### src/rtl/alu_pkg.sv
// -----------------------------------------------------------------------------
// alu_pkg
// Shared definitions for the combinational alu and the blocks that drive it.
//   - FS function codes: FS[4:2] selects the function, FS[1] inverts A,
//     FS[0] inverts B.
//   - State encoding for the alu_mul_ctrl multiply sequencer.
//   - Bit positions of the {Z,N,C,V} status vector.
// -----------------------------------------------------------------------------
package alu_pkg;

    // Function field FS[4:2]
    localparam logic [2:0] FN_AND = 3'b000;
    localparam logic [2:0] FN_OR  = 3'b001;
    localparam logic [2:0] FN_ADD = 3'b010;
    localparam logic [2:0] FN_XOR = 3'b011;
    localparam logic [2:0] FN_SHL = 3'b100;
    localparam logic [2:0] FN_SHR = 3'b101;

    // Operand invert controls inside FS
    localparam int FS_INV_A_BIT = 1;
    localparam int FS_INV_B_BIT = 0;

    // Complete FS codes with both invert bits clear
    localparam logic [4:0] FS_AND = {FN_AND, 2'b00};
    localparam logic [4:0] FS_OR  = {FN_OR,  2'b00};
    localparam logic [4:0] FS_ADD = {FN_ADD, 2'b00};
    localparam logic [4:0] FS_XOR = {FN_XOR, 2'b00};
    localparam logic [4:0] FS_SHL = {FN_SHL, 2'b00};
    localparam logic [4:0] FS_SHR = {FN_SHR, 2'b00};

    // Status vector {Z,N,C,V}
    localparam int STAT_Z = 3;
    localparam int STAT_N = 2;
    localparam int STAT_C = 1;
    localparam int STAT_V = 0;

    // Multiply sequencer states
    typedef enum logic [2:0] {
        MUL_IDLE = 3'd0,
        MUL_ADD  = 3'd1,
        MUL_SHL  = 3'd2,
        MUL_SHR  = 3'd3,
        MUL_DONE = 3'd4
    } mul_state_e;

endpackage

### src/rtl/alu_mul_ctrl.sv
// -----------------------------------------------------------------------------
// alu_mul_ctrl
// Shift-add sequencer computing the low 64 bits of an unsigned 64x64 product
// by issuing one micro-operation per cycle to the shared combinational alu.
//
// Ports:
//   clk, rst_n          clock, asynchronous active-low reset
//   start               request, sampled only while idle
//   op_a, op_b          multiplicand, multiplier
//   busy                high from the first micro-op through the done cycle
//   done                one-cycle completion pulse
//   product, ovf        registered result and overflow, held until next done
//   alu_fs/a/b/cin      drive the alu inputs (all zero while idle)
//   alu_f, alu_cout     alu result and carry out
//
// Build option:
//   ALU_MUL_EARLY_EXIT_EN  when defined, the loop stops as soon as the
//                          remaining multiplier is zero; otherwise all 64
//                          multiplier bits are always visited.
// -----------------------------------------------------------------------------
module alu_mul_ctrl
    import alu_pkg::*;
(
    input  logic        clk,
    input  logic        rst_n,
    input  logic        start,
    input  logic [63:0] op_a,
    input  logic [63:0] op_b,
    output logic        busy,
    output logic        done,
    output logic [63:0] product,
    output logic        ovf,
    output logic [4:0]  alu_fs,
    output logic [63:0] alu_a,
    output logic [63:0] alu_b,
    output logic        alu_cin,
    input  logic [63:0] alu_f,
    input  logic        alu_cout
);

    mul_state_e  state;
    mul_state_e  state_next;

    logic [63:0] mcand;
    logic [63:0] mplier;
    logic [63:0] acc;
    logic [5:0]  iter;
    logic        ovf_r;
    logic        exit_now;

    // The SHR micro-op result is the shifted multiplier, so alu_f == 0 means
    // no set bits remain and further iterations cannot change acc.
`ifdef ALU_MUL_EARLY_EXIT_EN
    assign exit_now = (iter == 6'd63) || (alu_f == 64'd0);
`else
    assign exit_now = (iter == 6'd63);
`endif

    assign alu_cin = 1'b0;
    assign busy    = (state != MUL_IDLE);
    assign done    = (state == MUL_DONE);

    // NOTE: every signal written here gets a default first, so no path through
    // the case leaves one unassigned and no latch is inferred.
    always_comb begin
        state_next = state;
        alu_fs     = FS_AND;
        alu_a      = 64'd0;
        alu_b      = 64'd0;

        case (state)
            MUL_IDLE: begin
                if (start) begin
                    state_next = op_b[0] ? MUL_ADD : MUL_SHL;
                end
            end
            MUL_ADD: begin
                alu_fs     = FS_ADD;
                alu_a      = acc;
                alu_b      = mcand;
                state_next = MUL_SHL;
            end
            MUL_SHL: begin
                alu_fs     = FS_SHL;
                alu_a      = mcand;
                alu_b      = 64'd1;
                state_next = MUL_SHR;
            end
            MUL_SHR: begin
                alu_fs = FS_SHR;
                alu_a  = mplier;
                alu_b  = 64'd1;
                if (exit_now) begin
                    state_next = MUL_DONE;
                end else begin
                    // alu_f[0] is the next multiplier bit to be examined
                    state_next = alu_f[0] ? MUL_ADD : MUL_SHL;
                end
            end
            MUL_DONE: begin
                state_next = MUL_IDLE;
            end
            default: begin
                state_next = MUL_IDLE;
            end
        endcase
    end

    // NOTE: state registers use non-blocking assignments so every flop samples
    // the pre-edge values regardless of statement order.
    always_ff @(posedge clk or negedge rst_n) begin
        if (!rst_n) begin
            state <= MUL_IDLE;
        end else begin
            state <= state_next;
        end
    end

    always_ff @(posedge clk or negedge rst_n) begin
        if (!rst_n) begin
            mcand   <= 64'd0;
            mplier  <= 64'd0;
            acc     <= 64'd0;
            iter    <= 6'd0;
            ovf_r   <= 1'b0;
            product <= 64'd0;
            ovf     <= 1'b0;
        end else begin
            case (state)
                MUL_IDLE: begin
                    if (start) begin
                        mcand  <= op_a;
                        mplier <= op_b;
                        acc    <= 64'd0;
                        iter   <= 6'd0;
                        ovf_r  <= 1'b0;
                    end
                end
                MUL_ADD: begin
                    acc <= alu_f;
                    if (alu_cout) begin
                        ovf_r <= 1'b1;
                    end
                end
                MUL_SHL: begin
                    mcand <= alu_f;
                    // A multiplicand bit shifted out past bit 63 matters only
                    // if a higher multiplier bit would still add it in.
                    if (mcand[63] && (mplier[63:1] != 63'd0)) begin
                        ovf_r <= 1'b1;
                    end
                end
                MUL_SHR: begin
                    mplier <= alu_f;
                    iter   <= iter + 6'd1;
                end
                MUL_DONE: begin
                    product <= acc;
                    ovf     <= ovf_r;
                end
                default: begin
                end
            endcase
        end
    end

endmodule

### config.mk
export PLATFORM = ihp-sg13g2
export DESIGN_NAME = alu_mul_ctrl
export DESIGN_NICKNAME = d
export VERILOG_FILES = /design/src/rtl/alu_pkg.sv /design/src/rtl/alu_mul_ctrl.sv
export SDC_FILE = /design/constraint.sdc
export NUM_CORES = 1
export LEC_CHECK = 0
export BUFFER_PORTS_ARGS = -buffer_cell sg13g2_buf_1
export CORE_MARGIN = 20
export CORE_UTILIZATION = 49
export CTS_CLUSTER_DIAMETER = 200
export DETAILED_ROUTE_END_ITERATION = 12
export GPL_TIMING_DRIVEN = 1
export HOLD_SLACK_MARGIN = 0.05
export PLACE_DENSITY = 0.81
export RECOVER_POWER = 50
export SETUP_SLACK_MARGIN = 0.15
export SLEW_MARGIN = 15
export SYNTH_ARGS = -nofsm -noshare
export SYNTH_HDL_FRONTEND = slang
export SYNTH_SLANG_ARGS = --single-unit
export TNS_END_PERCENT = 20
### constraint.sdc
create_clock -name clk -period 1.13 [get_ports clk]
set_input_delay 0.226 -clock clk [delete_from_list [all_inputs] [get_ports clk]]
set_output_delay 0.226 -clock clk [all_outputs]
set_load 0.01 [all_outputs]
# After elaboration in Yosys (flattened, before gate mapping)
# Index checks and enable logic that the tools add are counted.
# op_classes
add_sub_neg,1
mul,0
div_mod_pow,0
magnitude_cmp,0
n_eq_ne,8
n_shift,0
muxes,20
n_bitwise,0
reduce_logical,13
# op_table
op,n
one-hot mux 64 bit (2 select lines),4
2-to-1 mux 64 bit,3
one-hot mux 64 bit (3 select lines),1
nonzero test 63 bit,1
one-hot mux 5 bit (3 select lines),1
one-hot mux 3 bit (4 select lines),1
one-hot mux 6 bit (2 select lines),1
adder 6 x 1 -> 6 bit (second input constant),1
== test 3 x 2 -> 1 bit (second input constant),2
== test 6 bit (second input constant),1
2-to-1 mux 3 bit,2
2-to-1 mux 6 bit,1
inequality test 2 bit (second input constant),3
AND reduction 2 bit,3
nonzero test 2 bit,3
nonzero test 3 bit,2
2-to-1 mux 2 bit,2
AND reduction 4 bit,1
== test 3 x 1 -> 1 bit (second input constant),1
== test 3 bit (second input constant),1
zero test 3 bit,1
2-to-1 mux 1 bit,3
one-hot mux 1 bit (3 select lines),1
OR reduction 2 bit,1
logical AND 1 bit,1
# word_totals
regBits,267
latchBits,0
ram_bits,0
mem_bits_ro,0
input_bits,196
output_inout_bits,201
n_memories,0

# Depth between registers and ports, before layout
# Gate-level depths: netlist of the first run.
# logic_depth
depth_word,4
depth_mapped,8
mapped_depth_nobuf,4

# Least setup slack after synthesis of the first run
# No wires, ideal clock.
# synth_path
path_kind,flip-flop to output port
from,reg state[1]
to,out alu_a[47]
arrival_time_ns,0.905
required_time_ns,0.904
path_slack_ns,-0.001
path_stages_with_launch,7
path_buffers,3
cell_sequence,dfrbpq_1 > buf_4 > buf_2 > buf_2 > mux2_1 > a22oi_1 > nor2_1
# synth_via
elab_chain_cells,2
# synth_lines
item,line_no,rtl
start: declaration,alu_mul_ctrl.sv:41,mul_state_e state;
start signal: assignment,alu_mul_ctrl.sv:115,state <= state_next;
== test 3 x 2 -> 1 bit / == test 3 x 1 -> 1 bit (equally long branches),alu_mul_ctrl.sv:71,case (state)
one-hot mux 64 bit (3 select lines) *,alu_mul_ctrl.sv:71,
end: declaration,alu_mul_ctrl.sv:34,"output logic [63:0] alu_a,"
# Mark *: on every way between the ends. The rest lies on a longest branch, timed or not.

# Final worst setup path of the first run
# layout_path
from,reg state[1]
to,reg acc[21]
# layout_via
elab_chain_cells,3
# layout_lines
item,line_no,rtl
== test 3 x 1 -> 1 bit / zero test 3 bit (equally long branches),alu_mul_ctrl.sv:129,case (state)
nonzero test 2 bit (no source line) / inequality test 2 bit (equally long branches),-,
AND reduction 2 bit (no source line),-,
end signal: assignment,alu_mul_ctrl.sv:140,acc <= alu_f;
end: declaration,alu_mul_ctrl.sv:46,logic [63:0] acc;
# Parallel ways exist; a longest one is shown, timed or not.
# A chain may end at the register's enable or synchronous reset.

==> results of run 1 <==
[critical path, delay by kind of cell (launching register included)]
family          cells  cell delay, ps
compound gates      2             210
flops               1             190
buf+inv            11             900
simple gates        1              70
[layer usage]
metal / track usage [%] / wire [um] / up-vias
Metal5: 0 / 33 / -
Metal4: 0.511 / 2800 / 4
Metal3: 17.9 / 27500 / 345
Metal2: 29.9 / 35300 / 5377
Metal1: - / - / 5525
[kinds of logic (layout without fill, tap and decap cells)]
kind of cell    after synthesis  after routing  share of synthesized area [%]
compound gates              149            149                           6.39
xor+xnor                      1              1                         0.0581
other cells                   1              3                         0.0290
buf+inv                     167            767                           7.03
simple gates                179            179                           6.20
mux                         385            385                           28.0
flops                       267            267                           52.3
[area by class of cell]
| class | count | area, um^2 |
|---|---|---|
| Multi-Input combinational cell | 714 | 10200 |
| Tie cell | 3 | 21.8 |
| Fill cell | 2253 | 17500 |
| Sequential cell | 267 | 13100 |
| Timing Repair Buffer | 648 | 7050 |
| Inverter | 69 | 381 |
| Clock buffer | 50 | 2070 |
[final timing paths]
kind	start	to	cells past startpoint
worst min register to register	iter[5]	state[2]	2
worst min-delay path	alu_f[62]	mplier[62]	2
min in group asynchronous	rst_n	mcand[10]	3
max in group asynchronous	rst_n	mplier[47]	4
worst max register to register	state[1]	acc[21]	14
worst max-delay path	state[1]	acc[21]	14
[synthesized netlist by cell type, drive strengths merged]
cell | count | area share (%)
mux2 | 385 | 28
dfrbpq | 267 | 52
a22oi | 131 | 5.7
buf | 98 | 5.5
nor2 | 71 | 2.1
inv | 69 | 1.5
and2 | 65 | 2.4
nor4 | 16 | 0.70
o21ai | 12 | 0.44
nand3 | 6 | 0.22
nand2 | 5 | 0.16
nand4 | 4 | 0.17
a21oi | 3 | 0.11
nand2b | 3 | 0.11
nand3b | 3 | 0.15
nor2b | 3 | 0.11
a21o | 2 | 0.10
nor3 | 2 | 0.10
a221oi | 1 | 0.058
and4 | 1 | 0.058
tielo | 1 | 0.029
xor2 | 1 | 0.058
[report_power, final]
| group | internal (uW) | total (uW) | switching [uW] |
|---|---|---|---|
| clock network | 5830 | 8720 | 2890 |
| logic | 10600 | 18100 | 7520 |
| registers | 17500 | 19400 | 1870 |
| total | 34000 | 46300 | 12300 |
[timing repair]
action                                  in CTS  in global routing
gates resized for setup                    184                 74
pin swaps                                   49                 39
hold buffers                                 0                  0
setup buffers                               10                 14
endpoints found under the setup margin     399                399
endpoints found under the hold margin        0                  0
[flip-flops by register name (all words and copies together), names as in the netlist]
signal   count
acc         64
mcand       64
mplier      64
product     64
iter         6
state        3
ovf          1
ovf_r        1
[stage by stage]
step	area, um^2	hold WS (ps)	setup WS [ps]	total power (uW)	TNS [ps]
3_3_place_gp	29500	295	-62.3	34900	-7290
5_1_grt	32800	107	-425	48200	-83010
4_1_cts	32500	109	-355	45700	-58650
2_1_floorplan	25100	273	70.1	29500	0
3_5_place_dp	29500	293	-103	35400	-15240
6_report	32800	138	-354	46300	-60680
==> flow_summary.json, run 1 <==
{
  "result_of_the_run": "finished with violations",
  "violations": "setup timing",
  "hp-class": "input port to register",
  "post-route-drc-count": 0,
  "final.min_clock_period_ps": 1480,
  "cts_tree": "built",
  "dr.first_iter.drc_count": 700,
  "layout-drive-gt1-share_pct": 20.0,
  "antennaDiodeCount": 0,
  "cts.clk_slew.worst_paths_ps": 30,
  "ys.warnings.count": 1,
  "worst-endpoint-required_ps": 1310,
  "syn-cell-area_um2": 25000,
  "power.density_cell_area_nw_per_um2": 1410,
  "power.ir.vdd_worst_mv": 23.4,
  "critical-path-slowest-cell": "sg13g2_dfrbpq_2",
  "place.port_buffers": 393,
  "setup.worst_path.start_class": "register",
  "floorplan.die_area_um2": 70700,
  "critical_path.most_common_cell": "sg13g2_buf_1",
  "max-slew-margin-rel_pct": 89.0,
  "clock.fmax_mhz": 674,
  "dp_cells": 1677,
  "cts_root_cell": "sg13g2_buf_8",
  "post_synth.cell_area_avg_um2": 21.8,
  "critical_path.cell_chain": "buf_8, nor2_2, buf_1, buf_1, buf_1, buf_1, buf_1, buf_1, buf_2, o21ai_1, buf_4, buf_8, a22oi_1, inv_1",
  "max-cap-violations": 0,
  "finish.cell_count_without_fillers": 1751,
  "synthCells": 1149,
  "ys_types": 28,
  "die-height_um": 266,
  "cts_buffers": 43,
  "design.final.nets": 1942,
  "vias_per_cell": 6.43,
  "worst_skew_pair.late_latency_ps": 300,
  "final_cell_mix": "sg13g2_mux2_1, sg13g2_buf_1, sg13g2_dfrbpq_1, sg13g2_buf_2, sg13g2_a22oi_1",
  "grt-ovfl-total": 0,
  "max_fanout_violation_count": 0,
  "worst-setup-path-type": "register to register",
  "final.period_utilization_pct": 131,
  "groute.usage.overall_pct": 11.8,
  "antenna_found_initial": 0,
  "placementRows": 59,
  "critPathCaptureType": "register",
  "well_tap_count": 0,
  "setup_ws_ps": -354,
  "post_synthesis_sequential_area_ratio_pct": 52.3,
  "critPathArrivalTime_ps": 1670,
  "synth.ff_latch_count": 267,
  "placeable_core_region_um2": 50300,
  "pin_count_of_the_biggest_net_entering_global_routing": 9,
  "gp_congestion": 0.573,
  "top_level_ports": 397,
  "post_route_wl_um": 65700,
  "antenna_violating_nets_post_route": 0,
  "setup.reg_to_reg.worst_slack_ps": -350,
  "fp.dieW_um": 266,
  "final-max-slew-violation-count": 0,
  "place_hpwl_um": 51300,
  "vias_in_the_first_global_route": 11700,
  "number_of_detailed_routing_iterations_run_before_antenna_repair": 4,
  "pin_slew_with_the_least_headroom_to_its_limit_ps": 276,
  "max-clock-path-buffers": 3,
  "grt_setup_unrepaired": "true",
  "clock-skew-final_ps": 6.57,
  "wire_length_of_the_first_global_routing_pass_um": 94200,
  "cpPeakStageDelay_ps": 190,
  "tritoncts_num_sinks": 267,
  "dr_total_vias": 11300,
  "wire_per_inst_um": 37.5,
  "initial_utilization_pct": 49.7,
  "layout.core_utilization_pct": 65.3,
  "crit_fanout": 8,
  "finalHoldViolCount": 0,
  "htree_num_levels": 3,
  "syn_to_final_growth_pct": 31.4,
  "layout_commonest_cell": "sg13g2_mux2_1",
  "total_leakage_power_uw": 1.41,
  "finalSetupViolations": 308
}
No activity file was read; power rests on OpenSTA's default activity.
==> run 2: changes to the inputs <==
Settings changed: CORE_UTILIZATION 49 to 54, PLACE_DENSITY 0.81 to 0.84.
Clock period 1.13 ns to 1.6 ns, I/O delays scaled along.
==> flow_summary.json, run 2 (synthesized netlist as in run 1, its figures left out) <==
{
  "wire_length_of_the_first_global_routing_pass_um": 96000,
  "dr.first_iter.drc_count": 757,
  "cts_buffers": 43,
  "htree_num_levels": 3,
  "setup_ws_ps": -2.63,
  "place.port_buffers": 393,
  "top_level_ports": 397,
  "post-route-drc-count": 0,
  "vias_per_cell": 6.71,
  "total_leakage_power_uw": 1.13,
  "critPathArrivalTime_ps": 1280,
  "finalHoldViolCount": 0,
  "crit_fanout": 8,
  "groute.usage.overall_pct": 12.9,
  "grt-ovfl-total": 0,
  "worst-setup-path-type": "register to output pin",
  "placementRows": 56,
  "wire_per_inst_um": 38.9,
  "fp.dieW_um": 255,
  "die-height_um": 255,
  "power.density_cell_area_nw_per_um2": 1010,
  "antenna_violating_nets_post_route": 0,
  "gp_congestion": 0.616,
  "number_of_buffers_inserted_for_hold_repair_after_clock_tree_synthesis": 0,
  "tritoncts_num_sinks": 267,
  "cts.clk_slew.worst_paths_ps": 30,
  "max-clock-path-buffers": 3,
  "well_tap_count": 0,
  "finalInstanceArea_um2": 32700,
  "pin_slew_with_the_least_headroom_to_its_limit_ps": 339,
  "final.period_utilization_pct": 100,
  "layout.core_utilization_pct": 72.0,
  "layout_commonest_cell": "sg13g2_buf_1",
  "dr_total_vias": 11600,
  "cts_root_cell": "sg13g2_buf_8",
  "result_of_the_run": "finished with violations",
  "design.final.nets": 1919,
  "layout-drive-gt1-share_pct": 17.5,
  "post_route_wl_um": 67300,
  "place_hpwl_um": 50800,
  "antenna_found_initial": 0,
  "pwr-share-comb_pct": 39.6,
  "timing.hold.ws_ps": 232,
  "final-max-slew-violation-count": 0,
  "net_load_switching_power_uw": 8910,
  "pin_count_of_the_biggest_net_entering_global_routing": 9,
  "critPathCaptureType": "output pin",
  "placed_cell_area_um2": 28200,
  "floorplan.die_area_um2": 65100,
  "placeable_core_region_um2": 45400,
  "number_of_detailed_routing_iterations_run_before_antenna_repair": 5,
  "cellInternalPower_uw": 24100,
  "power.ir.vdd_worst_mv": 39.3,
  "antennaDiodeCount": 0,
  "worst-endpoint-required_ps": 1280,
  "final.min_clock_period_ps": 1600,
  "clock-skew-final_ps": 11.8,
  "cts_tree": "built",
  "max_fanout_violation_count": 0,
  "clock.fmax_mhz": 624,
  "finalSetupViolations": 1,
  "seqPwrFrac_pct": 41.7,
  "final_cell_mix": "sg13g2_buf_1, sg13g2_mux2_1, sg13g2_dfrbpq_1, sg13g2_buf_2, sg13g2_a22oi_1",
  "hp-class": "input port to register",
  "violations": "setup timing",
  "syn_to_final_growth_pct": 30.9,
  "grt_setup_unrepaired": "true",
  "switching_share_pct": 27.0,
  "setup.worst_path.start_class": "register",
  "worst_skew_pair.late_latency_ps": 310,
  "initial_utilization_pct": 55.0,
  "max-slew-margin-rel_pct": 86.5,
  "max-cap-violations": 0,
  "vias_in_the_first_global_route": 11700,
  "pwr-share-clk_pct": 18.7
}
## run 2: cell count changes in the layout (fill, tap and decap cells not counted), moves of 2 or more
| cell | change |
|---|---|
| sg13g2_buf_8 | -33 |
| sg13g2_buf_16 | +20 |
| sg13g2_nor4_1 | +2 |
| sg13g2_buf_2 | -7 |
| sg13g2_nor2_2 | -2 |
| sg13g2_nor4_2 | -2 |
| sg13g2_buf_4 | -18 |
| sg13g2_buf_1 | +15 |
| sg13g2_nor2_1 | +2 |
## run 2: worst paths after layout
check | start | to | depth (start not counted) | slack [ps]
min | alu_f[58] | mcand[58] | 2 | 230
min reg2reg | iter[5] | state[2] | 2 | 310
min in group asynchronous | rst_n | mcand[35] | 2 | 510
max | state[1] | alu_a[6] | 7 | -3
max in group asynchronous | rst_n | mplier[9] | 4 | 500
max reg2reg | state[1] | mcand[9] | 9 | 60
## run 2: area by class of cell
type,instances,area [um^2]
timing repair buffer,625,6960
clock buffer,50,2070
inverter,69,377
tie,3,21.8
multi-input combinational,714,10200
fill,1770,12700
sequential,267,13100
## run 2: metrics by stage
stage,TNS [ps],cells,worst slack (ps),power (uW)
global placement,0,1648,92.7,23500
finish,-2.63,1728,-2.63,33000
detailed placement,0,1648,70.3,23900
global route,-1390,1728,-88.3,34200
floorplan,0,1151,375,20700
CTS,-8.07,1713,-8.07,32000
## run 2: timing repair
item,4_1_cts,5_1_grt
gates resized for setup,262,83
pin swaps,51,52
endpoints found under the hold margin,0,0
setup buffers,15,15
setup endpoints to repair,201,309
## run 2: power groups by stage
| stage | registers, uW | logic (uW) | clock network, uW |
|---|---|---|---|
| CTS | 13700 | 12100 | 6170 |
| global placement | 13700 | 9860 | 0 |
| global route | 13900 | 13900 | 6400 |
| floorplan | 13200 | 7510 | 0 |
| detailed placement | 13700 | 10100 | 0 |
| finish | 13800 | 13100 | 6170 |
## run 2: worst max-delay path, stage by stage (launching register included)
cell and delay, ps:
sg13g2_dfrbpq_2 220, sg13g2_buf_8 100, sg13g2_buf_8 90, sg13g2_buf_8 90
sg13g2_mux2_1 170, sg13g2_a22oi_1 140, sg13g2_nor2_2 70, sg13g2_buf_2 90
## run 2: routing by layer
metal	share of wire (%)	vias up	wire (um)	global-route usage (%)
Metal1	-	5495	-	-
Metal2	53	5678	35500	33.5
Metal3	43	420	28800	19.6
Metal4	4.3	0	2920	0.180
Metal5	0	-	0	0
==> run 3: changes to the inputs <==
Settings changed: MAX_ROUTING_LAYER set to Metal4.
==> flow_summary.json, run 3 (synthesized netlist as in run 1, its figures left out) <==
{
  "detail_route.wirelength.metal2_um": 35600,
  "hp-class": "input port to register",
  "wire_length_of_the_first_global_routing_pass_um": 96200,
  "vias_in_the_first_global_route": 11800,
  "worst_skew_pair.late_latency_ps": 310,
  "worst-setup-path-type": "register to output pin",
  "post_route_wl_um": 67200,
  "htree_num_levels": 3,
  "die-height_um": 255,
  "fp.dieW_um": 255,
  "cts_root_cell": "sg13g2_buf_8",
  "violations": "setup timing",
  "power.density_cell_area_nw_per_um2": 1010,
  "gp_congestion": 0.775,
  "final.min_clock_period_ps": 1660,
  "clock.fmax_mhz": 604,
  "dr_total_vias": 11500,
  "final_cell_mix": "sg13g2_mux2_1, sg13g2_buf_1, sg13g2_dfrbpq_1, sg13g2_buf_2, sg13g2_a22oi_1",
  "power.ir.vdd_worst_mv": 39.4,
  "max-cap-violations": 0,
  "final-max-slew-violation-count": 0,
  "layout_commonest_cell": "sg13g2_mux2_1",
  "antenna_found_initial": 0,
  "critPathCaptureType": "output pin",
  "dr.first_iter.drc_count": 715,
  "pin_slew_with_the_least_headroom_to_its_limit_ps": 347,
  "layout-drive-gt1-share_pct": 18.2,
  "cts.clk_slew.worst_paths_ps": 30,
  "wl_metal3_um": 28600,
  "number_of_buffers_inserted_for_hold_repair_after_clock_tree_synthesis": 0,
  "syn_to_final_growth_pct": 31.0,
  "dp_cells": 1648,
  "top_level_ports": 397,
  "tritoncts_num_sinks": 267,
  "total_leakage_power_uw": 1.13,
  "number_of_detailed_routing_iterations_run_before_antenna_repair": 5,
  "finalHoldViolCount": 0,
  "crit_fanout": 6,
  "setup.worst_path.start_class": "register",
  "grt_setup_unrepaired": "true",
  "initial_utilization_pct": 55.0,
  "wl_metal4_um": 3020,
  "grt-ovfl-total": 0,
  "cts_tree": "built",
  "worst-endpoint-required_ps": 1280,
  "well_tap_count": 0,
  "vias_per_cell": 6.68,
  "antennaDiodeCount": 0,
  "clock-skew-final_ps": 11.4,
  "max_fanout_violation_count": 0,
  "cts_buffers": 43,
  "pin_count_of_the_biggest_net_entering_global_routing": 9,
  "antenna_violating_nets_post_route": 0,
  "wire_per_inst_um": 38.9,
  "design.final.nets": 1919,
  "finalSetupViolations": 3,
  "result_of_the_run": "finished with violations",
  "setup_ws_ps": -55.8,
  "post-route-drc-count": 0,
  "groute.usage.overall_pct": 17.9,
  "place_hpwl_um": 50800,
  "floorplan.die_area_um2": 65100,
  "placeable_core_region_um2": 45400,
  "critPathArrivalTime_ps": 1340,
  "place.port_buffers": 393,
  "final.period_utilization_pct": 103,
  "max-slew-margin-rel_pct": 86.2,
  "finish.cell_count_without_fillers": 1728,
  "max-clock-path-buffers": 3,
  "total_power_uw": 33100,
  "placementRows": 56
}
==> run 3: cell count changes in the layout (fill, tap and decap cells not counted) <==
cell,previous run,this run
sg13g2_buf_1,389,377
sg13g2_buf_2,148,159
sg13g2_buf_4,14,15
==> run 3: final cells by class <==
type | instances | area (um^2)
flip-flops and latches | 267 | 13100
fillers | 1770 | 12700
multi-input cells | 714 | 10200
repair buffers | 625 | 6990
clock buffers | 50 | 2070
inverters | 69 | 377
tie cells | 3 | 21.8
==> run 3: power breakdown <==
group / internal, uW / switching (uW)
clock: 4120 / 2050
sequential: 12400 / 1370
combinational: 7620 / 5510
total: 24100 / 8930
==> run 3: worst max-delay path, cell delays in order (launching register included) <==
cell,delay [ps]
sg13g2_dfrbpq_2,220
sg13g2_nor2b_2,170
sg13g2_buf_8,110
sg13g2_buf_8,90
sg13g2_buf_16,80
sg13g2_a22oi_1,100
sg13g2_nor2_1,130
sg13g2_buf_2,130
==> run 3: worst paths after layout <==
path	startpoint	end	slack (ps)	depth (start not counted)
worst max-delay path	state[1]	alu_a[16]	-60	7
worst min-delay path	alu_f[58]	mplier[58]	230	2
worst max register to register	state[1]	mcand[9]	60	9
worst min register to register	iter[5]	state[2]	310	2
max in group asynchronous	rst_n	product[9]	500	4
min in group asynchronous	rst_n	mcand[35]	510	2
==> run 3: metal layers <==
layer | GRT usage (%) | part of all wire (%) | up-vias
Metal5 | - | 0 | -
Metal4 | 0.320 | 4.5 | 0
Metal3 | 19.6 | 43 | 453
Metal2 | 33.4 | 53 | 5600
Metal1 | - | - | 5484
==> run 3: per-stage QoR <==
step           setup slack, ps  util [%]  instance area, um^2  TNS (ps)  hold slack [ps]
3_3_place_gp              92.7      62.2                28200         0              284
4_1_cts                  -8.07      70.4                32000     -8.07              208
6_report                 -55.8      72.1                32700     -78.3              232
5_1_grt                   -124      72.1                32700     -1430              200
3_5_place_dp              70.3      62.2                28200         0              297
2_1_floorplan              375         -                25000         0              273
==> run 3: repair_timing <==
item	in CTS	in global routing
setup buffers	15	15
setup endpoints to repair	201	309
hold endpoints to repair	0	0
gates cloned	0	0
pin swaps	51	62
resized for setup	262	95
